$ cat src/rtl/vga_pkg.sv
// Shared VGA 640x480@60 timing constants and types for the Nexys 4 DDR video path.
// Sync windows are derived from the porch/sync widths so retiming only touches the basic counts.
package vga_pkg;

   localparam int CLK_PER_PIX = 4;

   localparam int H_ACTIVE = 640;
   localparam int H_FP     = 16;
   localparam int H_SYNC   = 96;
   localparam int H_BP     = 48;
   localparam int H_TOTAL  = H_ACTIVE + H_FP + H_SYNC + H_BP;

   localparam int V_ACTIVE = 480;
   localparam int V_FP     = 10;
   localparam int V_SYNC   = 2;
   localparam int V_BP     = 33;
   localparam int V_TOTAL  = V_ACTIVE + V_FP + V_SYNC + V_BP;

   localparam int H_SYNC_START = H_ACTIVE + H_FP;
   localparam int H_SYNC_END   = H_SYNC_START + H_SYNC - 1;
   localparam int V_SYNC_START = V_ACTIVE + V_FP;
   localparam int V_SYNC_END   = V_SYNC_START + V_SYNC - 1;

   localparam int COORD_W = 10;
   localparam int RGB_W   = 12;

   typedef logic [COORD_W-1:0] coord_t;
   typedef logic [RGB_W-1:0]   rgb_t;

endpackage

$ cat src/rtl/pix_en_gen.sv
// Pixel-rate clock enable: one-cycle pulse on the last master clock of every pixel period.
// Any pixel-rate logic can share this instead of running on a divided clock.
module pix_en_gen #(
   parameter int CLK_PER_PIX = 4
) (
   input  logic clk,
   input  logic rst,
   input  logic en,
   output logic pix_tick
);

   localparam int TC_W = (CLK_PER_PIX > 1) ? $clog2(CLK_PER_PIX) : 1;
   localparam logic [TC_W-1:0] TC_LAST = TC_W'(CLK_PER_PIX - 1);

   logic [TC_W-1:0] tc;
   logic [TC_W-1:0] tc_next;
   logic            tick_q;

   always_comb begin
      tc_next = (tc == TC_LAST) ? '0 : tc + 1'b1;
   end

   // The tick is registered from the upcoming count so it lines up with tc == last.
   always_ff @(posedge clk or negedge rst) begin
      if (!rst) begin
         tc     <= '0;
         tick_q <= 1'b0;
      end else if (!en) begin
         tc     <= '0;
         tick_q <= 1'b0;
      end else begin
         tc     <= tc_next;
         tick_q <= (tc_next == TC_LAST);
      end
   end

   assign pix_tick = tick_q & en;

endmodule

$ cat src/rtl/vga_timing_gen.sv
// VGA raster timing generator: pixel coordinates out to the drawing logic, then hsync/vsync/RGB
// registered one pixel later so every pin changes on the same clock edge.
module vga_timing_gen
   import vga_pkg::*;
#(
   parameter int CLK_PER_PIX = vga_pkg::CLK_PER_PIX,
   parameter int H_ACTIVE    = vga_pkg::H_ACTIVE,
   parameter int H_FP        = vga_pkg::H_FP,
   parameter int H_SYNC      = vga_pkg::H_SYNC,
   parameter int H_BP        = vga_pkg::H_BP,
   parameter int V_ACTIVE    = vga_pkg::V_ACTIVE,
   parameter int V_FP        = vga_pkg::V_FP,
   parameter int V_SYNC      = vga_pkg::V_SYNC,
   parameter int V_BP        = vga_pkg::V_BP
) (
   input  logic               clk,
   input  logic               rst,
   input  logic               en,
   input  logic [RGB_W-1:0]   rgb_in,
   output logic               pix_tick,
   output logic [COORD_W-1:0] pix_x,
   output logic [COORD_W-1:0] pix_y,
   output logic               video_on,
   output logic               frame_start,
   output logic               hsync,
   output logic               vsync,
   output logic [RGB_W-1:0]   rgb_out
);

   localparam int H_TOT = H_ACTIVE + H_FP + H_SYNC + H_BP;
   localparam int V_TOT = V_ACTIVE + V_FP + V_SYNC + V_BP;

   localparam coord_t H_LAST   = coord_t'(H_TOT - 1);
   localparam coord_t V_LAST   = coord_t'(V_TOT - 1);
   localparam coord_t H_ACT_C  = coord_t'(H_ACTIVE);
   localparam coord_t V_ACT_C  = coord_t'(V_ACTIVE);
   localparam coord_t HS_FIRST = coord_t'(H_ACTIVE + H_FP);
   localparam coord_t HS_LAST  = coord_t'(H_ACTIVE + H_FP + H_SYNC - 1);
   localparam coord_t VS_FIRST = coord_t'(V_ACTIVE + V_FP);
   localparam coord_t VS_LAST  = coord_t'(V_ACTIVE + V_FP + V_SYNC - 1);

   coord_t h_next;
   coord_t v_next;
   logic   wrap_h;
   logic   wrap_v;
   logic   hs_n;
   logic   vs_n;
   logic   fs_q;
   logic   running;

   pix_en_gen #(
      .CLK_PER_PIX (CLK_PER_PIX)
   ) u_pix_en (
      .clk      (clk),
      .rst      (rst),
      .en       (en),
      .pix_tick (pix_tick)
   );

   always_comb begin
      wrap_h = (pix_x == H_LAST);
      wrap_v = (pix_y == V_LAST);
      h_next = wrap_h ? '0 : pix_x + 1'b1;
      v_next = pix_y;
      if (wrap_h) begin
         v_next = wrap_v ? '0 : pix_y + 1'b1;
      end
      hs_n = !((pix_x >= HS_FIRST) && (pix_x <= HS_LAST));
      vs_n = !((pix_y >= VS_FIRST) && (pix_y <= VS_LAST));
   end

   // Coordinate stage; running marks that the current (0,0) start has already been announced.
   always_ff @(posedge clk or negedge rst) begin
      if (!rst) begin
         pix_x    <= '0;
         pix_y    <= '0;
         video_on <= 1'b1;
         fs_q     <= 1'b0;
         running  <= 1'b0;
      end else if (!en) begin
         pix_x    <= '0;
         pix_y    <= '0;
         video_on <= 1'b1;
         fs_q     <= 1'b0;
         running  <= 1'b0;
      end else begin
         running <= 1'b1;
         fs_q    <= 1'b0;
         if (pix_tick) begin
            pix_x    <= h_next;
            pix_y    <= v_next;
            video_on <= (h_next < H_ACT_C) && (v_next < V_ACT_C);
            fs_q     <= wrap_h && wrap_v;
         end
      end
   end

   assign frame_start = rst & en & (fs_q | ~running);

   // Display stage captures the pixel that is just ending, so pins trail coordinates by one pixel.
   always_ff @(posedge clk or negedge rst) begin
      if (!rst) begin
         hsync   <= 1'b1;
         vsync   <= 1'b1;
         rgb_out <= '0;
      end else if (!en) begin
         hsync   <= 1'b1;
         vsync   <= 1'b1;
         rgb_out <= '0;
      end else if (pix_tick) begin
         hsync   <= hs_n;
         vsync   <= vs_n;
         rgb_out <= video_on ? rgb_in : '0;
      end
   end

endmodule
$ cat config.mk
export PLATFORM = ihp-sg13g2
export DESIGN_NAME = vga_timing_gen
export DESIGN_NICKNAME = d
export VERILOG_FILES = /design/src/rtl/vga_pkg.sv /design/src/rtl/pix_en_gen.sv /design/src/rtl/vga_timing_gen.sv
export SDC_FILE = /design/constraint.sdc
export NUM_CORES = 1
export LEC_CHECK = 0
export BUFFER_PORTS_ARGS = -buffer_cell sg13g2_buf_1
export CAP_MARGIN = 10
export CORE_MARGIN = 20
export CORE_UTILIZATION = 30
export CTS_CLUSTER_SIZE = 7
export DETAILED_ROUTE_END_ITERATION = 16
export RECOVER_POWER = 25
export SLEW_MARGIN = 20
export SYNTH_ARGS = -nofsm -noshare
export SYNTH_HDL_FRONTEND = slang
export SYNTH_SLANG_ARGS = --single-unit
$ cat constraint.sdc
create_clock -name clk -period 1.1 [get_ports clk]
set_input_delay 0.22 -clock clk [delete_from_list [all_inputs] [get_ports clk]]
set_output_delay 0.22 -clock clk [all_outputs]
set_load 0.01 [all_outputs]
$ cat ihp-sg13g2_excerpts/config.mk
# From ihp-sg13g2/config.mk (excerpt)
# A value set with ?= is a default, which the design's own settings replace.
export DONT_USE_CELLS += \
sg13g2_lgcp_1 \
sg13g2_sighold \
sg13g2_slgcp_1 \
sg13g2_dfrbp_2
export IO_PLACER_V ?= Metal2
export IO_PLACER_H ?= Metal3
export MIN_ROUTING_LAYER    ?= Metal2
export MAX_ROUTING_LAYER    ?= Metal5
$ cat ihp-sg13g2_excerpts/tech.lef
# From ihp-sg13g2/lef/sg13g2_tech.lef (excerpt)
LAYER Metal1
  TYPE ROUTING ;
  DIRECTION HORIZONTAL ;
  PITCH 0.42 ;
  WIDTH 0.16 ;
END Metal1
LAYER Metal2
  TYPE ROUTING ;
  DIRECTION VERTICAL ;
  PITCH 0.48 ;
  WIDTH 0.20 ;
END Metal2
LAYER Metal3
  TYPE ROUTING ;
  DIRECTION HORIZONTAL ;
  PITCH 0.42 ;
  WIDTH 0.20 ;
END Metal3
LAYER Metal4
  TYPE ROUTING ;
  DIRECTION VERTICAL ;
  PITCH 0.48 ;
  WIDTH 0.20 ;
END Metal4
LAYER Metal5
  TYPE ROUTING ;
  DIRECTION HORIZONTAL ;
  PITCH 0.42 ;
  WIDTH 0.20 ;
END Metal5
# From ihp-sg13g2/lef/sg13g2_stdcell.lef (excerpt)
SITE CoreSite
  CLASS CORE ;
  SIZE 0.48 BY 3.78 ;
END CoreSite
$ cat ihp-sg13g2_excerpts/setRC.tcl
# From ihp-sg13g2/setRC.tcl (excerpt)
# Resistance in kohm and capacitance in pF, per um of wire. Final timing uses extracted values instead.
set_layer_rc -layer Metal2 -resistance 2.53519E-03 -capacitance 1.69121E-04
set_layer_rc -layer Metal3 -resistance 1.54329E-03 -capacitance 1.82832E-04
set_layer_rc -layer Metal4 -resistance 6.31424E-04 -capacitance 1.66454E-04
set_layer_rc -layer Metal5 -resistance 6.84051E-04 -capacitance 8.57431E-05
set_wire_rc -signal -resistance 2.07259E-03 -capacitance 1.73072E-04
set_wire_rc -clock -resistance 2.48603E-03 -capacitance 1.44812E-04
$ cat ihp-sg13g2_excerpts/cells.lib
/* An excerpt, not the whole library; the values are those that the flow read. Cells: for some kinds
   of gate, the type with the most instances after synthesis (run 1). It also covers part of the
   worst setup path after synthesis (run 1). Some of that path's arcs have their delay table, with
   only the index points near the path's slews and loads. Where several tables fit an arc's edges,
   the slowest sets its delay; tables that set no delay on this path are left out. Other cells,
   attributes and tables are omitted. */
/* ihp-sg13g2/lib/sg13g2_stdcell_typ_1p20V_25C.lib */
library (sg13g2_stdcell_typ_1p20V_25C) {
  delay_model : table_lookup;
  capacitive_load_unit (1,pf);
  leakage_power_unit : "1pW";
  time_unit : "1ns";
  voltage_unit : "1V";
  nom_temperature : 25;
  nom_voltage : 1.2;
  operating_conditions (sg13g2_stdcell_typ_1p20V_25C) {
    process : 1;
    temperature : 25;
    voltage : 1.2;
  }
  lu_table_template (TIMING_DELAY_7x7ds1) {
    variable_1 : input_net_transition;
    variable_2 : total_output_net_capacitance;
  }
  cell (sg13g2_a21oi_1) {
    area : 9.072;
    cell_leakage_power : 114.477;
    pin (Y) {
      direction : "output";
      function : "!((A1*A2)+B1)";
      max_capacitance : 0.3;
    }
    pin (A1) {
      direction : "input";
      capacitance : 0.00301392;
      rise_capacitance : 0.00298592;
      fall_capacitance : 0.00304192;
    }
    pin (A2) {
      direction : "input";
      capacitance : 0.00304949;
      rise_capacitance : 0.00309582;
      fall_capacitance : 0.00300316;
    }
    pin (B1) {
      direction : "input";
      capacitance : 0.00287829;
      rise_capacitance : 0.0029488;
      fall_capacitance : 0.00280779;
    }
  }
  cell (sg13g2_and3_1) {
    area : 12.7008;
    pin (X) {
      direction : "output";
      function : "(A*B*C)";
      max_capacitance : 0.3;
      timing () {
        related_pin : "C";
        timing_sense : positive_unate;
        timing_type : combinational;
        cell_rise (TIMING_DELAY_7x7ds1) {
          index_1 ("0.0186, 0.0966, 0.174");
          index_2 ("0.001, 0.0234");
          values ( \
            "0.102966, 0.178324", \
            "0.132, 0.208011", \
            "0.152779, 0.230248" \
          );
        }
      }
    }
    pin (A) {
      direction : "input";
      capacitance : 0.00253572;
      rise_capacitance : 0.0025286;
      fall_capacitance : 0.00254283;
    }
    pin (B) {
      direction : "input";
      capacitance : 0.00251441;
      rise_capacitance : 0.00255653;
      fall_capacitance : 0.00247229;
    }
    pin (C) {
      direction : "input";
      capacitance : 0.00252248;
      rise_capacitance : 0.00257661;
      fall_capacitance : 0.00246835;
    }
  }
  cell (sg13g2_dfrbpq_1) {
    area : 48.9888;
    cell_leakage_power : 510.516;
    pin (Q) {
      direction : "output";
      function : "IQ";
      max_capacitance : 0.3;
    }
    pin (CLK) {
      direction : "input";
      capacitance : 0.00276968;
      rise_capacitance : 0.00296935;
      fall_capacitance : 0.00253673;
    }
    pin (D) {
      direction : "input";
      capacitance : 0.00141962;
      rise_capacitance : 0.00140953;
      fall_capacitance : 0.00142972;
    }
    pin (RESET_B) {
      direction : "input";
      capacitance : 0.00508666;
      rise_capacitance : 0.00509659;
      fall_capacitance : 0.00507838;
    }
    ff (IQ,IQN) {
      clear : "RESET_B'";
      clocked_on : "CLK";
      next_state : "D";
    }
  }
  cell (sg13g2_mux2_1) {
    area : 18.144;
    pin (X) {
      direction : "output";
      function : "(!S*A0)+(S*A1)";
      max_capacitance : 0.3;
      timing () {
        related_pin : "S";
        timing_sense : negative_unate;
        timing_type : combinational;
        when : "(A0 * !A1)";
        cell_rise (TIMING_DELAY_7x7ds1) {
          index_1 ("0.0186, 0.0966");
          index_2 ("0.001, 0.0234, 0.039");
          values ( \
            "0.115562, 0.184804, 0.228487", \
            "0.148863, 0.218209, 0.261906" \
          );
        }
      }
    }
    pin (A0) {
      direction : "input";
      capacitance : 0.00278055;
      rise_capacitance : 0.00282301;
      fall_capacitance : 0.00273808;
    }
    pin (A1) {
      direction : "input";
      capacitance : 0.00288461;
      rise_capacitance : 0.0029269;
      fall_capacitance : 0.00284232;
    }
    pin (S) {
      direction : "input";
      capacitance : 0.00505031;
      rise_capacitance : 0.00509659;
      fall_capacitance : 0.00500403;
    }
  }
  cell (sg13g2_nand2_1) {
    area : 7.2576;
    cell_leakage_power : 81.2456;
    pin (Y) {
      direction : "output";
      function : "!(A*B)";
      max_capacitance : 0.3;
    }
    pin (A) {
      direction : "input";
      capacitance : 0.00288593;
      rise_capacitance : 0.00292764;
      fall_capacitance : 0.00284422;
    }
    pin (B) {
      direction : "input";
      capacitance : 0.00297812;
      rise_capacitance : 0.00309603;
      fall_capacitance : 0.0028602;
    }
  }
  cell (sg13g2_nand3_1) {
    area : 9.072;
    pin (Y) {
      direction : "output";
      function : "!(A*B*C)";
      max_capacitance : 0.3;
      timing () {
        related_pin : "C";
        timing_sense : negative_unate;
        timing_type : combinational;
        cell_fall (TIMING_DELAY_7x7ds1) {
          index_1 ("0.0186, 0.0966, 0.174");
          index_2 ("0.001, 0.0234");
          values ( \
            "0.0571511, 0.192513", \
            "0.0828929, 0.223763", \
            "0.099889, 0.250183" \
          );
        }
      }
    }
    pin (A) {
      direction : "input";
      capacitance : 0.00287977;
      rise_capacitance : 0.00291574;
      fall_capacitance : 0.0028438;
    }
    pin (B) {
      direction : "input";
      capacitance : 0.00300949;
      rise_capacitance : 0.00311491;
      fall_capacitance : 0.00290407;
    }
    pin (C) {
      direction : "input";
      capacitance : 0.00297917;
      rise_capacitance : 0.00310025;
      fall_capacitance : 0.00285809;
    }
  }
  cell (sg13g2_nor2_1) {
    area : 7.2576;
    cell_leakage_power : 82.9235;
    pin (Y) {
      direction : "output";
      function : "!(A+B)";
      max_capacitance : 0.3;
      timing () {
        related_pin : "B";
        timing_sense : negative_unate;
        timing_type : combinational;
        cell_rise (TIMING_DELAY_7x7ds1) {
          index_1 ("0.0186, 0.0966");
          index_2 ("0.001, 0.0234, 0.039");
          values ( \
            "0.0354437, 0.167884, 0.257977", \
            "0.0583183, 0.203188, 0.293381" \
          );
        }
      }
    }
    pin (A) {
      direction : "input";
      capacitance : 0.00304068;
      rise_capacitance : 0.00301218;
      fall_capacitance : 0.00306918;
    }
    pin (B) {
      direction : "input";
      capacitance : 0.00291906;
      rise_capacitance : 0.00299277;
      fall_capacitance : 0.00284534;
    }
  }
}
==> Word level (Yosys, flattened, before mapping) <==
Cells that the tools add are included.
W data, S select, Z words.
{ "word_totals": {"ramBits": 0, "word_cells": 57, "latchBits": 0, "mem_count": 0, "out_inout_bits": 37, "inputBits": 15, "rom_bits": 0, "reg_bits": 40} }
{ "classes": {"shift": 0, "multipliers": 0, "n_bitwise": 5, "n_reduce_logical": 6, "addsub": 3, "div_mod_pow": 0, "eq_ne": 5, "n_lt_le_gt_ge": 6, "mux": 22} }
{ "op_table": {"columns": ["operator", "count"], "rows": [
  ["$mux W10", 7],
  ["$mux W12", 3],
  ["$add A10 B1 Y10 const B", 2],
  ["$eq A10 B10 Y1 const B", 2],
  ["$ge A10 B10 Y1 const B", 1],
  ["$ge A10 B9 Y1 const B", 1],
  ["$le A10 B10 Y1 const B", 1],
  ["$le A10 B9 Y1 const B", 1],
  ["$lt A10 B10 Y1 const B", 1],
  ["$lt A10 B9 Y1 const B", 1],
  ["$mux W1", 10],
  ["$eq A2 B2 Y1 const B", 2],
  ["$logic_and A1 B1 Y1", 4],
  ["$mux W2", 2],
  ["$and A1 B1 Y1", 3],
  ["$add A2 B1 Y2 const B", 1],
  ["$logic_not A1 Y1", 2],
  ["$ne A2 B1 Y1 const B", 1],
  ["$not A1 Y1", 1],
  ["$or A1 B1 Y1", 1]
]} }

==> Longest topological paths before layout <==
Gate-level depths: netlist (run 1).
{ "depth": {"depth_word": 7, "depth_mapped": 7, "mapped_depth_nobuf": 6} }

==> Cells and area by module <==
Synthesis (run 1) repeated with hierarchy kept, for this count alone.
{ "unflattened": {"cells_unflattened": 229, "hier_area_um2": 3735.7} }
{ "by_module_without_submodules": {"columns": ["module", "seq_area_each_um2", "area_each_um2", "n_inst", "cells_each"], "rows": [
  ["vga_timing_gen", 1812.6, 3534.3, 1, 221],
  ["pix_en_gen", 147.0, 201.4, 1, 8]
]} }

==> Worst setup path before layout (run 1) <==
Ideal clock, no wire load.
{ "synth_timing": {"path_kind": "flip-flop to flip-flop", "startpoint": "register pix_y[0]", "endpoint": "register pix_y[8]", "setup_ns": 0.118, "path_slack_ns": -0.001, "path_buffers": 0, "t_arrival_ns": 0.984, "stages_incl_launch_ff": 7, "period_less_slack_ns": 1.101, "cell_sequence": "dfrbpq_1 and3_1 nand3_1 nor2_1 and3_1 nand3_1 mux2_1"} }
{ "synth_via": {"elab_chain_len": 5, "word_cells_on_any_way": 6, "classes_between": "1 x add/sub; 1 x eq/ne; 4 x mux"} }
{ "synth_rtl": {"columns": ["item", "line_no", "source"], "rows": [
  ["start, declared", "vga_timing_gen.sv:22", "output logic [COORD_W-1:0] pix_y,"],
  ["start signal, assigned", "vga_timing_gen.sv:91", "pix_y <= v_next;"],
  ["$add A10 B1 Y10 / $eq A10 B10 Y1 (equally long branches)", "vga_timing_gen.sv:66, vga_timing_gen.sv:62", null],
  ["$mux W10 *", "vga_timing_gen.sv:66", "v_next = wrap_v ? '0 : pix_y + 1'b1;"],
  ["$mux W10 *", "vga_timing_gen.sv:65", "if (wrap_h) begin"],
  ["$mux W10 *", "vga_timing_gen.sv:89", "if (pix_tick) begin"],
  ["$mux W10 *", "vga_timing_gen.sv:80", "end else if (!en) begin"]
]} }
Every way passes the cells marked *; elsewhere a longest branch is shown, timed or not. The select of a mux whose other input is x is not followed.
A chain may end at the register's enable or synchronous reset.

==> Final worst setup path (run 1) <==
{ "layout_timing": {"startpoint": "register pix_y[2]", "endpoint": "register pix_y[8]"} }
The elaborated chain is that of the path after synthesis.

==> Cells and area after synthesis (run 1), for the excerpt's cell types <==
{ "synth_cells_by_type": {"columns": ["cell_type", "count", "total_area_um2"], "rows": [
  ["dfrbpq_1", 40, 1959.6],
  ["nand2_1", 31, 225.0],
  ["nor2_1", 29, 210.5],
  ["a21oi_1", 19, 172.4],
  ["nand3_1", 18, 163.3],
  ["and3_1", 5, 63.5],
  ["mux2_1", 1, 18.1],
  ["other types (19)", 70, 745.6],
  ["total", 213, 3557.9]
]} }

==> Worst setup path after synthesis (run 1), arc by arc <==
Ideal clock, no wire load.
{ "synth_launch": {"path_kind": "flip-flop to flip-flop", "launch_clock_arrival_ns": 0.0000} }
{ "synth_path_arcs": {"columns": ["cell_type", "arc", "edges", "in_slew_ns", "fanout", "output_load_pF", "arc_delay_ns", "t_out_ns"], "rows": [
  ["dfrbpq_1", "CLK->Q", "rise->rise", 0.0000, 7, 0.0267, 0.2216, 0.2216],
  ["and3_1", "B->X", "rise->rise", 0.1164, 5, 0.0147, 0.1824, 0.4041],
  ["nand3_1", "C->Y", "rise->fall", 0.0778, 2, 0.0057, 0.1059, 0.5100],
  ["nor2_1", "B->Y", "fall->rise", 0.0882, 2, 0.0057, 0.0860, 0.5960],
  ["and3_1", "C->X", "rise->rise", 0.0783, 2, 0.0082, 0.1496, 0.7456],
  ["nand3_1", "C->Y", "rise->fall", 0.0544, 1, 0.0050, 0.0936, 0.8392],
  ["mux2_1", "S->X", "fall->rise", 0.0831, 1, 0.0014, 0.1444, 0.9836]
]} }
{ "synth_path_end": {"t_arrival_ns": 0.9836, "t_required_ns": 0.9823, "path_slack_ns": -0.0013} }

==> results.toml, run 1 <==
[clock_network]
htreeDepth = 3
numCtsBuffers = 9
cts_sinks = 40
clock_path_buffers = 2
cts_tree = "built"
path_clk_slew_ps = 40
clock_latency_ps = 240
cts_root_buf = "buf_4"
hold_buffers = 0

[logic_synthesis]
ys_ff_latch = 40
ys_top_cells_by_count = "40 x dfrbpq_1, 31 x nand2_1, 29 x nor2_1"
synthFlopType = "dfrbpq_1"
ys_types = 26
muxShareOfSynthArea_pct = 0.510
ys_seq_area_share_pct = 55.1
yosysTopAreaCellShare_pct = 55.1
syn_area_per_cell_um2 = 16.7
synth_comb_area_leader = "simple AND/OR/NAND/NOR gates"
synth_xor_area_share_pct = 6.12
syn-instance-count = 213
yosys.area_share.simple_pct = 27.2
synth_compound_area_share_pct = 7.39
yosysTopAreaCell = "dfrbpq_1"
synth.most_common_cell = "dfrbpq_1"
synth_nets = 228
ys_warn_count = 1
synthTopCellsByArea = "dfrbpq_1 55%, nand2_1 6.3%, nor2_1 5.9%, a21oi_1 4.8%, nand3_1 4.6%"
syn-cell-area_um2 = 3560

[timing]
relSlewSlack_pct = 91.4
fin_crit_sh_pct = 99.5
finalClockSkew_ps = 8.97
fin_crit_ps = 1090
drv_fanout = 0
final_max_slew_viol_count = 0
max_freq_ghz = 0.914
worst_slew_pin_slew_ps = 216
setup_violations = 0
finalHoldViolations = 0
finalSetupTns_ps = 0
rsz0062_at_grt = "true"

[setup_path]
arrival_ps = 1210
slowest_stage = "dfrbpq_2"
path_delay_family = "simple AND/OR/NAND/NOR gates"
cp.buffers_inverters = 0
crit_chain = "and3_2 > nand3_1 > nor2_2 > and3_1 > nand3_1 > mux2_1"
rr_worst_depth = 6
reg2reg_to = "pix_y[8]"
r2r_slack_ps = 6
critical_path_class = "flop to flop"
required_ps = 1220
r2r_start = "pix_y[2]"
path_max_fanout = 3
path_common_cell = "nand3_1"
start_kind = "flop"
max_stage_delay_ps = 200
critical_path.endpoint_type = "flop"

[place]
dp.cells = 306
hpwl_mm = 6.40
port_buffers = 51
gp_congestion = 0.495

[global_route]
grt_pass1_wl_mm = 12.8
grt_antenna_before_repair = 0
overflow = 0
grt_use_total_pct = 5.21
grt_pass1_vias = 1943
grt_max_degree = 9

[power]
p_leak_nw = 448
peakVddDrop_uv = 5890
p_total_mw = 2.86
power_density_nw_per_um2 = 632

[finish]
fin_util_pct = 39.3
register_area_um2 = 1970
multiInputGateArea_um2 = 1520
nNetsFinal = 334
stdcell_count = 324
area_growth_pct = 27.0
n_antenna_cell = 0
n_fill_cell = 748
layout-drive-gt1-share_pct = 11.4

[hold_path]
min_path_cells = 1
worstHoldPathType = "primary input to flop"
min_to = "running"
worstHoldStart = "en"

[die]
fp-row-count = 28
die_area_um2 = 22200
die_width_um = 149
core_um2 = 11500
n_tap_cell = 0
die_h_um = 149
start_util_pct = 31.0
io_pins = 52

[drt]
vias = 1832
postRouteWirelength_mm = 8.03
wl_per_cell_um = 24.8
drt-pass1-iter-count = 4
via_per_inst = 5.65
postRouteAntennaNets = 0
dr.first_iter.drc_count = 97
drc_errors = 0

[job]
maxCapViolations = 0

[outcome]
status = "complete, no violations"
## kinds of logic after synthesis
family                    Yosys count
AOI/OAI and AO/OA                  27
xor gates and xnor gates           15
muxes                               1
and+or+nand+nor                   111
buffers and inverters              19
DFF                                40
## state kept, by name, summed over array words and instances, names as in the netlist, 2 cells and up
register and count:
u_pix_en.tc 2, pix_y 10, rgb_out 12, pix_x 10
## worst max path at each step
stage / end / slack, ps / cells past startpoint / from
floorplan: pix_y[8] / 7 / 6 / pix_y[0]
global placement: pix_y[9] / 30 / 7 / pix_y[2]
finish: pix_y[8] / 6 / 6 / pix_y[2]
CTS: video_on / 6 / 7 / pix_y[2]
detailed placement: video_on / -40 / 7 / pix_y[2]
global route: pix_y[8] / -60 / 6 / pix_y[2]
## layout by cell type (no fill, tap or decap)
cell type	synthesis	final
nor4_2	0	2
nor3_1	5	4
nor2_2	1	5
dfrbpq_1	40	35
nor2b_2	1	1
and3_2	1	2
a21oi_1	19	19
inv_1	12	11
mux2_1	1	1
buf_1	6	101
nand2_1	31	30
and2_2	0	1
and4_2	0	1
xor2_1	6	6
a22oi_1	4	4
nand3_1	18	18
nor2_1	29	25
and3_1	5	4
o21ai_1	2	2
nor2b_1	1	1
buf_8	1	2
dfrbpq_2	0	5
buf_4	0	9
nor3_2	0	1
xnor2_1	9	9
and4_1	4	3
nand2_2	0	1
a221oi_1	2	2
nand4_1	5	5
nand3b_1	2	2
buf_2	0	6
inv_2	0	1
nand2b_1	2	2
and2_1	4	3
## metal layers
metal / up-vias / wire length [um] / GRT usage [%] / part of all wire [%]
Metal5: - / 0 / 0 / 0
Metal4: 0 / 61 / 0 / 0.76
Metal3: 19 / 3570 / 8.09 / 44
Metal2: 835 / 4400 / 13.4 / 55
Metal1: 978 / - / - / -
## worst reg2reg max path, stage by stage (launching register included)
cell	delay, ps
dfrbpq_2	200
and3_2	160
nand3_1	140
nor2_2	110
and3_1	140
nand3_1	90
mux2_1	150
## stage by stage
| step | setup slack, ps | hold WS (ps) | cell area (um2) |
|---|---|---|---|
| 6_report | 5.65 | 112 | 4520 |
| 5_1_grt | -63.8 | 99.5 | 4520 |
| 4_1_cts | 5.89 | 106 | 4450 |
| 3_5_place_dp | -42.8 | 269 | 4230 |
| 3_3_place_gp | 28.9 | 255 | 4230 |
| 2_1_floorplan | 6.89 | 245 | 3560 |
## timing repair
item	in CTS	in global routing
setup endpoints to repair	5	13
setup buffers	0	3
pin swaps	2	5
gates resized for setup	8	14
## power breakdown
group          internal [mW]  total (mW)  switching (mW)
clock                  0.371       0.720           0.348
sequential              2.00        2.01         0.00981
combinational         0.0493       0.130          0.0804
total                   2.42        2.86           0.438
## area by class of cell
class                      instances  area share, %
timing repair buffer             102           17.3
clock buffer                      16           4.02
sequential                        40           43.6
inverter                          12           1.49
multi-input combinational        154           33.6
No activity file was read; power rests on OpenSTA's default activity.
==> inputs of run 2 (changes only) <==
--- a/config.mk
+++ b/config.mk
@@ -8,9 +8,10 @@
 export BUFFER_PORTS_ARGS = -buffer_cell sg13g2_buf_1
 export CAP_MARGIN = 10
 export CORE_MARGIN = 20
-export CORE_UTILIZATION = 30
+export CORE_UTILIZATION = 48
 export CTS_CLUSTER_SIZE = 7
 export DETAILED_ROUTE_END_ITERATION = 16
+export PLACE_DENSITY = 0.77
 export RECOVER_POWER = 25
 export SLEW_MARGIN = 20
 export SYNTH_ARGS = -nofsm -noshare
==> run 2 against run 1 <==
- combinational power barely moved
- clock power decreased by 3.9%
- cell count grew 2.8%
- clock skew shrank 4.5 ps
- total power is 0.83% lower
- die area fell by 28%
- setup slack improved by 13 ps
- hold slack improved by 63 ps
- non-clock buffer count increased by 9
- critical path depth stayed put
==> results.toml, run 2 (synthesis results as in run 1) <==
[timing]
finalHoldViolations = 0
hold_ws_ps = 175
worst_slew_pin_slew_ps = 246
finalClockSkew_ps = 4.50
drv_fanout = 0
relSlewSlack_pct = 90.2
setup_slack_ps = 19.1
fin_crit_sh_pct = 98.3
finalSetupTns_ps = 0
max_freq_ghz = 0.925
fin_crit_ps = 1080
rsz0062_at_grt = "true"
setup_violations = 0
final_max_slew_viol_count = 0

[finish]
layout-drive-gt1-share_pct = 8.71
fin_util_pct = 63.6
regMostFlops = "rgb_out"
nNetsFinal = 343
final_common_cell = "buf_1"
n_fill_cell = 399
largest_register_ffs = 12
n_antenna_cell = 0
area_growth_pct = 27.7
final_cell_mix = "111 x buf_1, 36 x dfrbpq_1, 31 x nand2_1"
reg.largest.list = "rgb_out (12), pix_x (10), pix_y (10)"

[clock_network]
cts_sinks = 40
clock_path_buffers = 2
cts_tree = "built"
htreeDepth = 3
path_clk_slew_ps = 40
cts_root_buf = "buf_4"
clock_latency_ps = 220
numCtsBuffers = 9

[place]
port_buffers = 51
gp_congestion = 0.504
post-place-ws_ps = -9.37
hpwl_mm = 6.26

[drt]
drc_errors = 0
postRouteWirelength_mm = 7.76
postRouteAntennaNets = 0
drt-pass1-iter-count = 4
via_per_inst = 5.80
wl_per_cell_um = 23.3
dr.first_iter.drc_count = 88
vias = 1933

[die]
die_h_um = 126
core_um2 = 7150
die_area_um2 = 15900
io_pins = 52
start_util_pct = 49.8
n_tap_cell = 0
die_width_um = 126
fp-row-count = 22

[power]
combPwrFrac_pct = 4.7
p_clk_share_pct = 24.4
swShare_pct = 14.5
seq_power_share_pct = 70.9
p_leak_nw = 175
power_density_nw_per_um2 = 624
power.internal_mw = 2.42
peakVddDrop_uv = 4720
p_switching_mw = 0.411

[global_route]
grt_pass1_vias = 1923
grt_antenna_before_repair = 0
grt_use_total_pct = 7.03
grt_pass1_wl_mm = 12.3
overflow = 0
grt_max_degree = 9

[setup_path]
start_kind = "flop"
required_ps = 1210
critical_path_class = "flop to flop"
cp-endpoint = "pix_y[8]"
path_max_fanout = 3
startpoint = "pix_y[0]"
critical_path.endpoint_type = "flop"
r2r_start = "pix_y[0]"
reg2reg_to = "pix_y[8]"
rr_worst_depth = 6
arrival_ps = 1190
r2r_slack_ps = 20

[hold_path]
worstHoldPathType = "primary input to flop"
min_path_cells = 2

[job]
maxCapViolations = 0

[outcome]
status = "complete, no violations"
==> run 2: power by group through the flow <==
| stage | Sequential (mW) | Clock, mW | Combinational (mW) |
|---|---|---|---|
| 2_1_floorplan | 2.04 | 0 | 0.0480 |
| 3_3_place_gp | 2.03 | 0 | 0.135 |
| 3_5_place_dp | 2.03 | 0 | 0.139 |
| 4_1_cts | 2.01 | 0.710 | 0.140 |
| 5_1_grt | 2.01 | 0.767 | 0.149 |
| 6_report | 2.01 | 0.692 | 0.133 |
==> run 2: worst min path at each step <==
| stage | start | end | slack [ps] |
|---|---|---|---|
| after floorplan | u_pix_en.tc[0] | u_pix_en.tc[0] | 240 |
| after global placement | u_pix_en.tc[0] | u_pix_en.tc[0] | 250 |
| after detailed placement | u_pix_en.tc[0] | u_pix_en.tc[0] | 270 |
| after CTS | en | running | 170 |
| after global routing | en | running | 160 |
| final | en | running | 170 |
==> run 2: worst max-delay path, cell delays in order, from the launching register on <==
cell and delay, ps:
dfrbpq_2 200, and3_2 170, nand3_1 110, nor2_2 90, and3_1 150, nand3_1 100, mux2_1 150
==> run 2: area by class of cell <==
type                    count  area (um2)  share of cell area (%)
clock buffers              16         181                    3.99
multi-input cells         154        1480                    32.6
repair buffers            111         847                    18.7
inverters                  12        65.3                    1.44
flip-flops and latches     40        1970                    43.3
==> run 2: metrics by stage <==
stage / cells / total power [mW] / instance area [um2]
floorplan: 213 / 2.08 / 3560
global placement: 309 / 2.17 / 4300
detailed placement: 311 / 2.17 / 4310
CTS: 327 / 2.86 / 4500
global route: 333 / 2.92 / 4540
finish: 333 / 2.83 / 4540
==> run 2: what timing repair did <==
item                       CTS  global route
setup endpoints to repair    2            15
setup buffers                0             6
resized for setup            2            11
hold buffers                 0             0
pin swaps                    2            15
==> run 2: layer usage <==
layer	vias up	GRT usage [%]	wire length, um
Metal1	999	-	-
Metal2	883	18.6	4280
Metal3	48	10.5	3300
Metal4	3	0	159
Metal5	-	0	22
==> inputs of run 3 (changes only) <==
--- a/config.mk
+++ b/config.mk
@@ -5,9 +5,10 @@
 export SDC_FILE = /design/constraint.sdc
 export NUM_CORES = 1
 export LEC_CHECK = 0
+export ABC_AREA = 1
 export BUFFER_PORTS_ARGS = -buffer_cell sg13g2_buf_1
 export CAP_MARGIN = 10
-export CORE_MARGIN = 20
+export CORE_MARGIN = 30
 export CORE_UTILIZATION = 48
 export CTS_CLUSTER_SIZE = 7
 export DETAILED_ROUTE_END_ITERATION = 16
==> run 3 against run 2 <==
- the run now ends with negative setup slack unresolved
- sequential share of layout area fell by 0.81 points
- combinational power fell by 5%
- clock-buffer cell count did not move
- sequential cell count did not move
- fmax fell by 7.7%
- highest routed layer is now Metal4
==> results.toml, run 3 <==
[drt]
dr.first_iter.drc_count = 148
postRouteAntennaNets = 0
drt-pass1-iter-count = 4
wl_per_cell_um = 22.6
postRouteWirelength_mm = 7.97
drc_errors = 0
vias = 1907
via_per_inst = 5.40

[place]
post-place-ws_ps = -59.2
hpwl_mm = 6.45
gp_congestion = 0.501
port_buffers = 51

[setup_path]
max_stage_delay_ps = 190
r2r_slack_ps = -70
crit_chain = "nand2_2 > nor2_2 > nand2_2 > nor2b_2 > nand3_1 > nor3_2 > nand2_2 > nand2b_1 > nand3_1 > nand2_1"
cp.buffers_inverters = 0
arrival_ps = 1280
path_common_cell = "nand2_2"
reg2reg_to = "video_on"
path_delay_family = "simple AND/OR/NAND/NOR gates"
critical_path.endpoint_type = "flop"
path_max_fanout = 3
required_ps = 1210
start_kind = "flop"
rr_worst_depth = 10
r2r_start = "pix_y[0]"
slowest_stage = "dfrbpq_1"
critical_path_class = "flop to flop"

[die]
n_tap_cell = 0
die_width_um = 146
fp-row-count = 22
core_um2 = 7110
die_area_um2 = 21300
start_util_pct = 50.1
die_h_um = 146
io_pins = 52

[finish]
fin_util_pct = 65.2
nNetsFinal = 363
largest_register_ffs = 12
area_growth_pct = 30.2
n_antenna_cell = 0
layout-drive-gt1-share_pct = 15.9
final_cell_mix = "110 x buf_1, 40 x nand2_1, 36 x dfrbpq_1"
reg.largest.list = "rgb_out (12), pix_x (10), pix_y (10)"
final_common_cell = "buf_1"
regMostFlops = "rgb_out"

[timing]
setup_violations = 11
rsz0062_at_grt = "true"
max_freq_ghz = 0.854
drv_fanout = 0
finalHoldViolations = 0
finalClockSkew_ps = 4.21
fin_crit_ps = 1170
fin_crit_sh_pct = 106
relSlewSlack_pct = 91.6
setup_slack_ps = -71.0
final_max_slew_viol_count = 0
worst_slew_pin_slew_ps = 210

[hold_path]
min_path_cells = 3
worstHoldStart = "rgb_in[10]"
worstHoldPathType = "primary input to flop"
min_to = "rgb_out[10]"

[logic_synthesis]
synth_compound_area_share_pct = 10.7
ys_warn_count = 1
synth_nets = 244
yosysTopAreaCellShare_pct = 55.1
synth_xor_area_share_pct = 1.22
synth_comb_area_leader = "simple AND/OR/NAND/NOR gates"
ys_types = 25
synthFlopType = "dfrbpq_1"
yosys.area_share.simple_pct = 26.0
ys_top_cells_by_count = "43 x nand2_1, 40 x dfrbpq_1, 35 x inv_1"
ys_ff_latch = 40
syn-instance-count = 229
synth.most_common_cell = "nand2_1"
synthTopCellsByArea = "dfrbpq_1 55%, nand2_1 8.8%, o21ai_1 5.6%, inv_1 5.4%, nand3_1 3.3%"
muxShareOfSynthArea_pct = 0
syn-cell-area_um2 = 3560
ys_seq_area_share_pct = 55.1
yosysTopAreaCell = "dfrbpq_1"
syn_area_per_cell_um2 = 15.5

[clock_network]
cts_tree = "built"
cts_sinks = 40
htreeDepth = 3
clock_latency_ps = 230
cts_root_buf = "buf_4"
numCtsBuffers = 9
clock_path_buffers = 2
path_clk_slew_ps = 40

[global_route]
grt_antenna_before_repair = 0
grt_pass1_wl_mm = 12.1
overflow = 0
grt_max_degree = 9
grt_use_total_pct = 5.07
grt_pass1_vias = 1886

[outcome]
status = "finished, violations left"
violations = "negative setup slack"

[power]
peakVddDrop_uv = 4800
power_density_nw_per_um2 = 613
p_leak_nw = 172

[job]
maxCapViolations = 0
-- run 3: changes by cell type after synthesis, moves of 5 or more --
cell | previous run | this run
inv_1 | 12 | 35
o21ai_1 | 2 | 22
nor2_1 | 29 | 12
nand2_1 | 31 | 43
a21oi_1 | 19 | 8
xnor2_1 | 9 | 3
xor2_1 | 6 | 0
nand2_2 | 0 | 5
nand3_1 | 18 | 13
nor2_2 | 1 | 6
-- run 3: report_power, final --
part	internal [mW]	switching, mW
logic	0.0450	0.0820
clock network	0.371	0.338
registers	1.99	0.00906
total	2.41	0.429
-- run 3: worst max path at each step --
stage / startpoint / to / slack [ps] / depth (start not counted)
after floorplan: pix_x[1] / video_on / 2 / 9
after detailed placement: pix_x[0] / pix_y[7] / -60 / 9
final: pix_y[0] / video_on / -70 / 10
after global placement: pix_x[2] / video_on / -20 / 10
after CTS: pix_x[0] / video_on / -70 / 10
after global routing: pix_y[1] / video_on / -170 / 10
-- run 3: what timing repair did --
action                     CTS  global route
setup endpoints to repair    9            12
hold endpoints to repair     0             0
setup buffers                5             6
pin swaps                    3            10
resized for setup            5            14
hold buffers                 0             0
-- run 3: per-stage QoR --
step | TNS (ps) | power (mW) | instances | cell area [um2] | hold WS [ps]
2_1_floorplan | 0 | 2.07 | 229 | 3560 | 243
3_3_place_gp | -26.5 | 2.15 | 326 | 4290 | 253
3_5_place_dp | -217 | 2.15 | 326 | 4290 | 261
4_1_cts | -265 | 2.85 | 347 | 4520 | 135
5_1_grt | -1430 | 2.91 | 353 | 4630 | 132
6_report | -457 | 2.84 | 353 | 4630 | 146
-- run 3: cells by family (layout without fill, tap and decap cells) --
kind of cell | Yosys count | count (layout)
and+or+nand+nor | 105 | 105
buffers and inverters | 43 | 167
DFF | 40 | 40
AOI/OAI and AO/OA | 38 | 38
xor gates and xnor gates | 3 | 3
-- run 3: layout make-up --
| cell class | instances | area [um2] |
|---|---|---|
| fill | 377 | 2470 |
| sequential | 40 | 1970 |
| multi-input combinational | 146 | 1400 |
| timing repair buffer | 112 | 858 |
| inverter | 39 | 221 |
| clock buffer | 16 | 181 |
-- run 3: per-layer routing --
| layer | up-vias | part of all wire, % | wire length (um) | global-route usage (%) |
|---|---|---|---|---|
| Metal1 | 1022 | - | - | - |
| Metal2 | 846 | 55 | 4400 | 12.9 |
| Metal3 | 39 | 41 | 3300 | 7.82 |
| Metal4 | 0 | 3.3 | 263 | 0.125 |
| Metal5 | - | 0 | 0 | 0 |
-- run 3: tightest hold or removal path, cell delays in order --
cell and delay [ps]:
buf_1 50, nand2_1 40, o21ai_1 40
